### src/rtl/bus_arbiter.sv
// Two-master round-robin arbiter for the Bridge data bus with WAIT_STATES extra cycles per transfer.
// Optional macro BUS_LOCK_EN lets a locked master 1 keep the bus for up to LOCK_MAX consecutive grants.
module bus_arbiter #(
    parameter int unsigned WAIT_STATES = 0,
    parameter int unsigned LOCK_MAX    = 8
) (
    input  logic        cpu_clk,
    input  logic        cpu_rst_n,
    input  logic        m0_req_i,
    input  logic        m0_we_i,
    input  logic [31:0] m0_addr_i,
    input  logic [31:0] m0_wdata_i,
    output logic [31:0] m0_rdata_o,
    output logic        m0_stall_o,
    input  logic        m1_req_i,
    input  logic        m1_we_i,
    input  logic [31:0] m1_addr_i,
    input  logic [31:0] m1_wdata_i,
    input  logic        m1_lock_i,
    output logic        m1_gnt_o,
    output logic        m1_done_o,
    output logic [31:0] m1_rdata_o,
    output logic [31:0] Bus_addr_o,
    output logic        Bus_we_o,
    output logic [31:0] Bus_wdata_o,
    input  logic [31:0] Bus_rdata_i,
    output logic [1:0]  grant_o
);

    // State encoding doubles as the grant_o encoding.
    localparam logic [1:0] ST_IDLE    = 2'b00;
    localparam logic [1:0] ST_XFER_M0 = 2'b01;
    localparam logic [1:0] ST_XFER_M1 = 2'b10;
    localparam logic [3:0] WAIT_INIT  = 4'(WAIT_STATES);

    logic [1:0]  state_q, state_d;
    logic [3:0]  cnt_q, cnt_d;
    logic        last_q, last_d;
    logic        we_lat_q, we_lat_d;
    logic [31:0] addr_q, addr_d;
    logic [31:0] wdata_q, wdata_d;
    logic        bus_we_q, bus_we_d;
    logic        m1_gnt_q, m1_gnt_d;
    logic        m1_done_q, m1_done_d;
    logic [31:0] m0_rdata_q, m0_rdata_d;
    logic [31:0] m1_rdata_q, m1_rdata_d;
    logic        pick_m1_s;
    logic        done_m0_s;
    logic        done_m1_s;
    logic        lock_win_s;

`ifdef BUS_LOCK_EN
    localparam logic [7:0] LOCK_LIMIT = 8'(LOCK_MAX);
    logic [7:0] lock_cnt_q, lock_cnt_d;

    // Master 1 keeps the bus while it holds the lock and has not used up its grant budget.
    always_comb begin
        lock_win_s = last_q & m1_lock_i & (lock_cnt_q < LOCK_LIMIT);
    end
`else
    logic lock_unused_s;

    // Lock input is not used in this build.
    always_comb begin
        lock_win_s    = 1'b0;
        lock_unused_s = m1_lock_i ^ (LOCK_MAX == 0);
    end
`endif

    // Arbitration between the two requesters; ties go to whoever did not own the bus last.
    always_comb begin
        if (m1_req_i && !m0_req_i) begin
            pick_m1_s = 1'b1;
        end else if (m1_req_i && m0_req_i) begin
            pick_m1_s = lock_win_s | ~last_q;
        end else begin
            pick_m1_s = 1'b0;
        end
    end

    // Done-cycle decode used for the rdata bypass and the CPU stall.
    always_comb begin
        done_m0_s = (state_q == ST_XFER_M0) && (cnt_q == 4'd0);
        done_m1_s = (state_q == ST_XFER_M1) && (cnt_q == 4'd0);
    end

    // Next-state logic; write strobe and done pulse are computed one cycle early so they leave flops.
    always_comb begin
        state_d    = state_q;
        cnt_d      = cnt_q;
        last_d     = last_q;
        we_lat_d   = we_lat_q;
        addr_d     = addr_q;
        wdata_d    = wdata_q;
        bus_we_d   = 1'b0;
        m1_gnt_d   = 1'b0;
        m1_done_d  = 1'b0;
        m0_rdata_d = m0_rdata_q;
        m1_rdata_d = m1_rdata_q;
`ifdef BUS_LOCK_EN
        lock_cnt_d = lock_cnt_q;
`endif
        case (state_q)
            ST_IDLE: begin
                if (m0_req_i || m1_req_i) begin
                    cnt_d = WAIT_INIT;
                    if (pick_m1_s) begin
                        state_d  = ST_XFER_M1;
                        last_d   = 1'b1;
                        we_lat_d = m1_we_i;
                        addr_d   = m1_addr_i;
                        wdata_d  = m1_wdata_i;
                        m1_gnt_d = 1'b1;
`ifdef BUS_LOCK_EN
                        lock_cnt_d = (lock_cnt_q == 8'hFF) ? lock_cnt_q : lock_cnt_q + 8'd1;
`endif
                    end else begin
                        state_d  = ST_XFER_M0;
                        last_d   = 1'b0;
                        we_lat_d = m0_we_i;
                        addr_d   = m0_addr_i;
                        wdata_d  = m0_wdata_i;
`ifdef BUS_LOCK_EN
                        lock_cnt_d = 8'd0;
`endif
                    end
                    if (WAIT_INIT == 4'd0) begin
                        bus_we_d  = pick_m1_s ? m1_we_i : m0_we_i;
                        m1_done_d = pick_m1_s;
                    end else begin
                        bus_we_d  = 1'b0;
                        m1_done_d = 1'b0;
                    end
                end else begin
                    state_d = ST_IDLE;
                end
            end
            ST_XFER_M0, ST_XFER_M1: begin
                if (cnt_q == 4'd0) begin
                    state_d = ST_IDLE;
                    if (state_q == ST_XFER_M1) begin
                        m1_rdata_d = Bus_rdata_i;
                    end else begin
                        m0_rdata_d = Bus_rdata_i;
                    end
                end else begin
                    cnt_d    = cnt_q - 4'd1;
                    m1_gnt_d = (state_q == ST_XFER_M1);
                    if (cnt_q == 4'd1) begin
                        bus_we_d  = we_lat_q;
                        m1_done_d = (state_q == ST_XFER_M1);
                    end else begin
                        bus_we_d  = 1'b0;
                        m1_done_d = 1'b0;
                    end
                end
            end
            default: begin
                state_d = ST_IDLE;
                cnt_d   = 4'd0;
            end
        endcase
    end

    // State and output registers; reset aborts any transfer and kills a pending strobe at once.
    always_ff @(posedge cpu_clk or negedge cpu_rst_n) begin
        if (!cpu_rst_n) begin
            state_q    <= ST_IDLE;
            cnt_q      <= 4'd0;
            last_q     <= 1'b1;
            we_lat_q   <= 1'b0;
            addr_q     <= 32'd0;
            wdata_q    <= 32'd0;
            bus_we_q   <= 1'b0;
            m1_gnt_q   <= 1'b0;
            m1_done_q  <= 1'b0;
            m0_rdata_q <= 32'd0;
            m1_rdata_q <= 32'd0;
        end else begin
            state_q    <= state_d;
            cnt_q      <= cnt_d;
            last_q     <= last_d;
            we_lat_q   <= we_lat_d;
            addr_q     <= addr_d;
            wdata_q    <= wdata_d;
            bus_we_q   <= bus_we_d;
            m1_gnt_q   <= m1_gnt_d;
            m1_done_q  <= m1_done_d;
            m0_rdata_q <= m0_rdata_d;
            m1_rdata_q <= m1_rdata_d;
        end
    end

`ifdef BUS_LOCK_EN
    // Consecutive master-1 grant counter.
    always_ff @(posedge cpu_clk or negedge cpu_rst_n) begin
        if (!cpu_rst_n) begin
            lock_cnt_q <= 8'd0;
        end else begin
            lock_cnt_q <= lock_cnt_d;
        end
    end
`endif

    assign grant_o     = state_q;
    assign Bus_addr_o  = addr_q;
    assign Bus_wdata_o = wdata_q;
    assign Bus_we_o    = bus_we_q;
    assign m1_gnt_o    = m1_gnt_q;
    assign m1_done_o   = m1_done_q;
    assign m0_rdata_o  = done_m0_s ? Bus_rdata_i : m0_rdata_q;
    assign m1_rdata_o  = done_m1_s ? Bus_rdata_i : m1_rdata_q;
    assign m0_stall_o  = m0_req_i & ~done_m0_s;

endmodule
### config.mk
export PLATFORM = asap7
export DESIGN_NAME = bus_arbiter
export DESIGN_NICKNAME = d
export VERILOG_FILES = /design/src/rtl/bus_arbiter.sv
export SDC_FILE = /design/constraint.sdc
export NUM_CORES = 1
export LEC_CHECK = 0
export BUFFER_PORTS_ARGS = -buffer_cell BUFx2_ASAP7_75t_R
export CAP_MARGIN = 20
export CORE_ASPECT_RATIO = 0.7
export CORE_MARGIN = 1.5
export CORE_UTILIZATION = 35
export CORNER = WC
export CTS_CLUSTER_SIZE = 24
export DETAILED_ROUTE_END_ITERATION = 10
export SYNTH_ARGS = -nofsm -noshare
export SYNTH_HDL_FRONTEND = slang
export SYNTH_SLANG_ARGS = --single-unit
### constraint.sdc
# times in ps, capacitances in fF
create_clock -name cpu_clk -period 320 [get_ports cpu_clk]
set_input_delay 32 -clock cpu_clk [delete_from_list [all_inputs] [get_ports cpu_clk]]
set_output_delay 32 -clock cpu_clk [all_outputs]
set_load 1 [all_outputs]
==> flow_summary.yaml, run 1 <==
status:
  status: "finished, violations left"
  violations: "setup timing"
logic_synthesis:
  avgSynthCellArea_sq_um: 0.1601
  ys_ff_latch: 139
  yosysSeqAreaShare_pct: 55.89
  synth_warnings: 1
  synth.area.top_cells: "DFFASRHQNx1 (56%), AO21x1 (9.6%), NOR2x1 (6.5%)"
  synth_top_area_share_pct: 55.89
  ys_types: 26
  synth.cell_area_sq_um: 94.27
  synth_ff_type: "DFFASRHQNx1"
  synth_top_area_cell: "DFFASRHQNx1"
  synthMostInstantiatedCell: "DFFASRHQNx1"
  synthTopCellsByCount: "DFFASRHQNx1 (139), AO21x1 (103), INVx1 (71)"
  async_flop_share_pct: 100.0
  synthCells: 589
die:
  die_h_um: 16.73
  fp-row-count: 50
  fp.coreArea_sq_um: 264.6
  io_pins: 301
  die_area_sq_um: 378.4
  start_util_pct: 35.63
  fp.dieW_um: 22.62
setup_path:
  endpoint_kind: "output port"
  r2r-start: "cnt_q[1]$_DFFE_PN0P_"
  worstRegToRegCells: 8
  arrival_ps: 490
  reg2reg_slack_ps: -89
  critPathKind: "reg -> out"
  worstPathMaxFanout: 8
  reg2reg_to: "m0_rdata_q[0]$_DFFE_PN0P_"
  start_kind: "register"
  cp.required_ps: 288
timing:
  rsz0062_at_grt: "true"
  relSlewSlack_pct: 62.29
  worst_hold_slack_ps: 12.93
  tightest_slew_ps: 120.7
  setup_viol: 203
  worst_slack_ps: -202.1
  clock_skew_ps: 8.233
  finalCriticalPeriod_ps: 522.1
  finalCritPeriodShare_pct: 163.2
  slew_viol_final: 0
  fmax_mhz: 1915
  tns_ps: -20218
  finalHoldViolCount: 0
global_route:
  grt_pass1_wl_um: 4591
  grt_pass1_vias: 8648
  grt_max_degree: 48
  grt_use_total_pct: 9.648
  grt-ovfl-total: 0
clock_network:
  cts_inserted_buffers: 17
  clock_sinks: 139
  cts.reportedPaths.clkPinSlew_ps: 23
  cts-root-buf: "BUFx4"
  cts_tree: "done"
  cts_buffer_depth: 2
  clock_latency_ps: 125
  htree_levels: 4
final_layout:
  num-nets-final: 1699
  finalCoreUtilization_pct: 65.45
  syn_to_final_growth_pct: 83.72
  fin_cells: 1644
  num_antenna_cells: 0
  drive_gt1_share_pct: 65.09
  multiInputGateArea_sq_um: 36.52
  num-fill-cells: 1281
  seq_area_sq_um: 52.69
routing:
  drc: 0
  first_pass_iters: 5
  wl_m3_um: 1678
  avgRoutedWirePerCell_um: 2.114
  wirelength_um: 3475
  ant_nets: 0
  wl_m2_um: 1182
  vias: 10051
  wl_m4_um: 403
  viasPerCell: 6.114
  drt_iter0_markers: 243
place:
  hpwl_um: 2120
  gp_congestion: 0.5563
  dp_cells: 1170
  io_buffers: 299
pwr:
  p_leak_nw: 1946
  peakVddDrop_uv: 5172
  power_density_nw_per_um2: 16650
hold_path:
  hp-class: "in -> async"
run:
  drv_cap: 0
## flip-flops by register name, indices dropped and copies added (netlist names)
register,flops
grant_o,2
m1_done_o,1
m0_rdata_q,32
we_lat_q,1
cnt_q,4
Bus_addr_o,32
Bus_we_o,1
last_q,1
m1_gnt_o,1
m1_rdata_q,32
Bus_wdata_o,32
## through the flow
step	worst slack (ps)	cell area [sq um]	total power [mW]
after floorplan	-45.07	102.7	1.652
after global placement	-64.16	129.5	2.121
after detailed placement	-71.82	129.5	2.125
after CTS	-203.2	155.5	2.666
after global routing	-226.8	173.2	2.988
final	-202.1	173.2	2.884
## cell usage in the layout, fill, tap and decap left out, types with 3 or more instances in the layout
cell type / netlist / routed
BUFx2: 20 / 709
DFFASRHQNx1: 139 / 139
TIEHIx1: 1 / 139
AO21x1: 103 / 103
INVx1: 71 / 71
BUFx3: 13 / 67
NOR2x1: 70 / 46
AND2x2: 66 / 46
OA22x2: 38 / 38
BUFx6f: 3 / 34
AO221x1: 28 / 28
NOR2x2: 0 / 24
AND2x4: 2 / 23
BUFx10: 0 / 22
BUFx12f: 6 / 13
OA21x2: 6 / 6
INVx3: 1 / 4
AO21x2: 4 / 4
AND3x1: 4 / 4
OAI21x1: 3 / 3
## cell families after synthesis
group	after synthesis	share of synthesized area (%)
buffers and inverters	116	8.382
AND/OR/NAND/NOR	148	14.04
XOR/XNOR	1	0.1701
flip-flops	139	55.89
other	1	0.04640
AO/OA/AOI/OAI	184	21.47
## power by group
part / switching (mW) / total (mW) / internal, mW
Clock: 0.164 / 0.406 / 0.242
Sequential: 0.0838 / 0.779 / 0.695
Combinational: 0.709 / 1.70 / 0.989
## metal layers
layer	share of wire [%]	vias to the layer above	global-route usage, %
M1	-	3702	-
M2	34	5288	20.82
M3	48	824	18.27
M4	12	237	4.581
M5	6.1	0	3.910
M6	0	0	0
M7	0	-	0
## worst max-delay path, stage by stage (launching register included)
cell and delay (ps):
DFFASRHQNx1 92, AND3x4 46, AND4x2 61, BUFx6f 38, BUFx12f 32, NOR2x2 16
AO21x1 40, BUFx3 32
## worst max-delay path by stage
stage                      startpoint        endpoint  slack (ps)  cells after the start
6_report         cnt_q[1]$_DFFE_PN0P_  m0_rdata_o[26]        -202                      7
5_1_grt          cnt_q[1]$_DFFE_PN0P_   m1_rdata_o[8]        -227                      7
4_1_cts          cnt_q[2]$_DFFE_PN0P_  m1_rdata_o[18]        -203                      7
3_5_place_dp     cnt_q[1]$_DFFE_PN0P_  m0_rdata_o[27]         -72                      6
3_3_place_gp   grant_o[1]$_DFFE_PN0P_  m1_rdata_o[23]         -64                      7
2_1_floorplan    cnt_q[1]$_DFFE_PN0P_  m0_rdata_o[22]         -45                      6
## what timing repair did
action,in CTS,in global routing
pin swaps,13,11
endpoints found under the hold margin,214,67
gates cloned,6,9
setup endpoints to repair,203,208
setup buffers,9,29
hold buffers,244,156
## cell type report
class                      instances  area share (%)
clock buffer                      24           2.677
tap                              100           1.684
tie                              139           3.510
clock inverter                     7          0.3536
multi-input combinational        335           21.09
timing repair buffer             826           38.36
inverter                          74           1.903
sequential                       139           30.42
Power figures use the tool's default switching activity.
==> run 2: changes to the inputs <==
--- a/config.mk
+++ b/config.mk
@@ -5,10 +5,10 @@
 export SDC_FILE = /design/constraint.sdc
 export NUM_CORES = 1
 export LEC_CHECK = 0
-export BUFFER_PORTS_ARGS = -buffer_cell BUFx2_ASAP7_75t_R
+export BUFFER_PORTS_ARGS = -buffer_cell BUFx4_ASAP7_75t_R
 export CAP_MARGIN = 20
 export CORE_ASPECT_RATIO = 0.7
-export CORE_MARGIN = 1.5
+export CORE_MARGIN = 1
 export CORE_UTILIZATION = 35
 export CORNER = WC
 export CTS_CLUSTER_SIZE = 24
==> flow_summary.yaml, run 2 (synthesis results as in run 1) <==
status:
  status: "finished, violations left"
  violations: "setup timing"
timing:
  finalCritPeriodShare_pct: 164.4
  worst_slack_ps: -206.1
  rsz0062_at_grt: "true"
  setup_viol: 205
  finalCriticalPeriod_ps: 526.1
  worst_hold_slack_ps: 7.645
  fmax_mhz: 1901
  slew_viol_final: 0
  tightest_slew_ps: 126.2
  finalHoldViolCount: 0
  clock_skew_ps: 8.094
  relSlewSlack_pct: 60.56
clock_network:
  cts_tree: "done"
  cts_inserted_buffers: 17
  clock_latency_ps: 124
  cts.reportedPaths.clkPinSlew_ps: 23
  cts-root-buf: "BUFx4"
  clock_sinks: 139
  htree_levels: 4
  cts_buffer_depth: 2
setup_path:
  slowest_stage: "DFFASRHQNx1"
  cp_num_buf_inv: 3
  cp.required_ps: 288
  slowest_delay_ps: 91
  crit_path_cell_trace: "AND3x4 > AND4x2 > BUFx3 > BUFx6f > NOR2x1 > AO21x1 > BUFx4"
  endpoint_kind: "output port"
  arrival_ps: 494
  critPathKind: "reg -> out"
  start_kind: "register"
  worstPathMaxFanout: 5
  critical_path.top_delay_family: "simple AND/OR/NAND/NOR gates"
die:
  die_h_um: 15.73
  die_area_sq_um: 340.0
  fp-row-count: 50
  fp.coreArea_sq_um: 263.9
  start_util_pct: 35.72
  io_pins: 301
  fp.dieW_um: 21.62
routing:
  wirelength_um: 3132
  viasPerCell: 6.090
  first_pass_iters: 4
  wl_m2_um: 1145
  avgRoutedWirePerCell_um: 2.116
  wl_m3_um: 1417
  drc: 0
  ant_nets: 0
  vias: 9013
  drt_iter0_markers: 238
  wl_m4_um: 382
run:
  drv_cap: 0
place:
  gp_congestion: 0.5633
  io_buffers: 299
  hpwl_um: 2018
final_layout:
  final_cell_mix: "BUFx2 (295), BUFx4 (281), DFFASRHQNx1 (139), TIEHIx1 (139), AO21x1 (103)"
  finalCoreUtilization_pct: 64.06
  syn_to_final_growth_pct: 79.32
  num-nets-final: 1534
  num_antenna_cells: 0
  drive_gt1_share_pct: 60.29
  final_common_cell: "BUFx2"
global_route:
  grt_pass1_vias: 8854
  grt_use_total_pct: 11.18
  grt-ovfl-total: 0
  grt_max_degree: 47
  grt_pass1_wl_um: 4714
pwr:
  peakVddDrop_uv: 5537
  power_density_nw_per_um2: 17600
  p_leak_nw: 1972
hold_path:
  hp-class: "in -> async"
## run 2: changes by cell type in the layout (fill, tap and decap cells not counted), sizes merged
cell and change:
BUF -166, AND2 +1, OA21 +1
## run 2: worst register-to-register path: stages, from the launching register on
cell and delay, ps:
DFFASRHQNx1 107, BUFx3 43, BUFx6f 26, AND2x4 30, OAI21x1 27, BUFx3 49, BUFx6f 31, AND2x4 30
AO221x1 30
## run 2: path summary, 6_finish.rpt
kind	startpoint	endpoint	slack, ps	depth (start not counted)
min in group cpu_clk	Bus_rdata_i[29]	m0_rdata_q[29]$_DFFE_PN0P_	8	4
min	cpu_rst_n	m0_rdata_q[0]$_DFFE_PN0P_	8	5
max reg2reg	grant_o[0]$_DFFE_PN0P_	Bus_wdata_o[3]$_DFFE_PN0P_	-89	8
min reg2reg	Bus_wdata_o[19]$_DFFE_PN0P_	Bus_wdata_o[19]$_DFFE_PN0P_	106	2
max in group asynchronous	cpu_rst_n	last_q$_DFFE_PN1P_	205	5
max	cnt_q[3]$_DFFE_PN0P_	m0_rdata_o[28]	-206	7
## run 2: power by group
part / switching, mW / internal, mW / total (mW)
clock: 0.162 / 0.244 / 0.406
combinational: 0.696 / 1.10 / 1.80
sequential: 0.0768 / 0.695 / 0.772
## run 2: what timing repair did
item | CTS | global route
endpoints found under the hold margin | 200 | 5
hold buffers | 237 | 5
pin swaps | 18 | 22
setup buffers | 15 | 15
endpoints found under the setup margin | 204 | 234
gates cloned | 18 | 4
## run 2: area by class of cell
cell class	instances	area, sq um
multi-input combinational	337	36.55
fill	1326	94.84
timing repair buffer	659	62.21
tie	139	6.080
inverter	74	3.295
tap	100	2.916
clock inverter	7	0.5978
clock buffer	25	4.709
sequential	139	52.69
## run 2: metrics by stage
stage	instances	area [sq um]	total power [mW]	TNS, ps	worst slack (ps)
2_1_floorplan	727	102.7	1.652	-6211	-45.07
3_3_place_gp	1163	137.4	2.259	-10134	-77.77
3_5_place_dp	1163	137.4	2.264	-10670	-84.02
4_1_cts	1464	165.6	2.889	-21000	-204.0
5_1_grt	1480	169.1	3.081	-23971	-224.2
6_report	1480	169.1	2.975	-21430	-206.1
## run 2: per-layer routing
metal	vias to the layer above	GRT usage, %	part of all wire (%)
M1	3376	-	-
M2	4768	25.25	37
M3	658	21.00	45
M4	209	5.023	12
M5	2	3.905	5.8
M6	0	0	0.096
M7	-	0	0
==> run 3: changes to the inputs <==
==> constraint.sdc (replaced) <==
# times in ps, capacitances in fF
create_clock -name cpu_clk -period 320 [get_ports cpu_clk]
set_input_delay 64 -clock cpu_clk [delete_from_list [all_inputs] [get_ports cpu_clk]]
set_output_delay 64 -clock cpu_clk [all_outputs]
set_load 1 [all_outputs]
==> flow_summary.yaml, run 3 (synthesis results as in run 1) <==
status:
  status: "finished, violations left"
  violations: "setup timing"
routing:
  wirelength_um: 2989
  drt_iter0_markers: 212
  wl_m2_um: 1161
  vias: 8471
  avgRoutedWirePerCell_um: 2.201
  ant_nets: 0
  wl_m4_um: 350
  wl_m3_um: 1279
  drc: 0
  viasPerCell: 6.238
  first_pass_iters: 4
global_route:
  grt-ovfl-total: 0
  grt_pass1_wl_um: 4333
  grt_max_degree: 40
  grt_use_total_pct: 10.33
  grt_pass1_vias: 8026
setup_path:
  r2r-start: "grant_o[0]$_DFFE_PN0P_"
  critPathKind: "reg -> out"
  slowest_delay_ps: 93
  crit_top_cell: "BUFx12f"
  cp.required_ps: 256
  crit_start: "cnt_q[3]$_DFFE_PN0P_"
  slowest_stage: "DFFASRHQNx1"
  endpoint_kind: "output port"
  worstRegToRegCells: 8
  crit_path_cell_trace: "AND3x4 > AND4x2 > BUFx12f > BUFx12f > NOR2x2 > AO21x1 > BUFx4f"
  arrival_ps: 496
  start_kind: "register"
  reg2reg_slack_ps: -108
  worstPathMaxFanout: 8
  reg2reg_to: "Bus_addr_o[22]$_DFFE_PN0P_"
timing:
  finalCritPeriodShare_pct: 175.1
  rsz0062_at_grt: "true"
  fmax_mhz: 1785
  finalHoldViolCount: 0
  finalCriticalPeriod_ps: 560.2
  relSlewSlack_pct: 24.31
  clock_skew_ps: 7.558
  worst_slack_ps: -240.2
  setup_viol: 272
  slew_viol_final: 0
  tightest_slew_ps: 242.2
clock_network:
  htree_levels: 4
  cts.reportedPaths.clkPinSlew_ps: 24
  cts_tree: "done"
  cts-root-buf: "BUFx4"
  cts_inserted_buffers: 17
  clock_latency_ps: 124
  cts_buffer_depth: 2
  clock_sinks: 139
final_layout:
  final_cell_mix: "BUFx4 (238), DFFASRHQNx1 (139), TIEHIx1 (139)"
  syn_to_final_growth_pct: 74.92
  final_common_cell: "BUFx4"
  drive_gt1_share_pct: 59.86
  fin_cells: 1358
  num-nets-final: 1412
  num_antenna_cells: 0
hold_path:
  holdPathStages: 3
  hp-class: "in -> reg"
  min_from: "m0_addr_i[16]"
  hold_end: "Bus_addr_o[16]$_DFFE_PN0P_"
run:
  drv_cap: 0
place:
  gp_congestion: 0.5587
  hpwl_um: 2019
  dp_cells: 1172
  io_buffers: 299
pwr:
  p_leak_nw: 1994
  power_density_nw_per_um2: 19200
  peakVddDrop_uv: 5641
  p_total_mw: 3.167
die:
  io_pins: 301
  start_util_pct: 35.72
  die_area_sq_um: 340.0
  fp.dieW_um: 21.62
  fp.coreArea_sq_um: 263.9
  die_h_um: 15.73
  fp-row-count: 50
-- run 3: changes by cell type in the layout (fill, tap and decap cells not counted), moves of 3 or more --
cell     previous run  this run
AND2x2             40        45
AND2x4             30        25
BUFx10             21        17
BUFx12f            13        21
BUFx2             295       129
BUFx3              22        51
BUFx4             281       238
BUFx4f             17        59
BUFx6f             32        39
INVx5               2         5
NOR2x1             56        12
NOR2x2             14        58
-- run 3: timing repair --
action                                  CTS  global route
setup buffers                            26            47
endpoints found under the setup margin  271           272
hold buffers                             74             0
resized for setup                       138           142
pin swaps                                47            27
gates cloned                             15             8
endpoints found under the hold margin    84             0
-- run 3: where the power goes --
part / leakage [nW] / internal (mW) / switching (mW)
sequential: 330 / 0.695 / 0.0983
combinational: 1570 / 1.24 / 0.756
clock: 93.1 / 0.201 / 0.173
total: 1990 / 2.14 / 1.03
-- run 3: area by class of cell --
| type | instances | area [sq um] |
|---|---|---|
| sequential | 139 | 52.69 |
| tap | 100 | 2.916 |
| timing repair buffer | 537 | 56.29 |
| clock buffer | 19 | 3.645 |
| fill | 1372 | 99.00 |
| multi-input combinational | 337 | 38.84 |
| tie | 139 | 6.080 |
| inverter | 74 | 3.295 |
| clock inverter | 13 | 1.137 |
-- run 3: how the worst max path moves through the flow --
| stage | depth (start not counted) | slack, ps | endpoint |
|---|---|---|---|
| 2_1_floorplan | 6 | -77 | m0_rdata_o[22] |
| 3_3_place_gp | 6 | -106 | m0_rdata_o[7] |
| 3_5_place_dp | 7 | -109 | m1_rdata_o[5] |
| 4_1_cts | 7 | -247 | m1_rdata_o[15] |
| 5_1_grt | 7 | -259 | m1_rdata_o[7] |
| 6_report | 7 | -240 | m1_rdata_o[5] |
-- run 3: per-stage QoR --
| stage | util [%] | area (sq um) | TNS [ps] | hold WS [ps] | worst slack (ps) |
|---|---|---|---|---|---|
| finish | 62.49 | 164.9 | -27143 | 12.47 | -240.2 |
| global route | 62.49 | 164.9 | -30612 | 4.963 | -259.5 |
| CTS | 59.54 | 157.1 | -27048 | 7.704 | -247.0 |
| detailed placement | 52.43 | 138.4 | -13622 | 78.59 | -109.3 |
| global placement | 52.43 | 138.4 | -13181 | 77.52 | -105.8 |
| floorplan | - | 102.7 | -8291 | 21.16 | -77.07 |
-- run 3: metal layers --
layer | up-vias | track usage, % | share of wire, %
M7 | - | 0 | 0
M6 | 0 | 0 | 0
M5 | 0 | 4.597 | 6.6
M4 | 207 | 4.850 | 12
M3 | 597 | 17.80 | 43
M2 | 4535 | 24.21 | 39
M1 | 3132 | - | -
-- run 3: worst max-delay path: cells and delay by family, from the launching register on --
kind            cells  cell delay, ps
flops               1              93
simple gates        3             127
compound gates      1              41
buf+inv             3             105
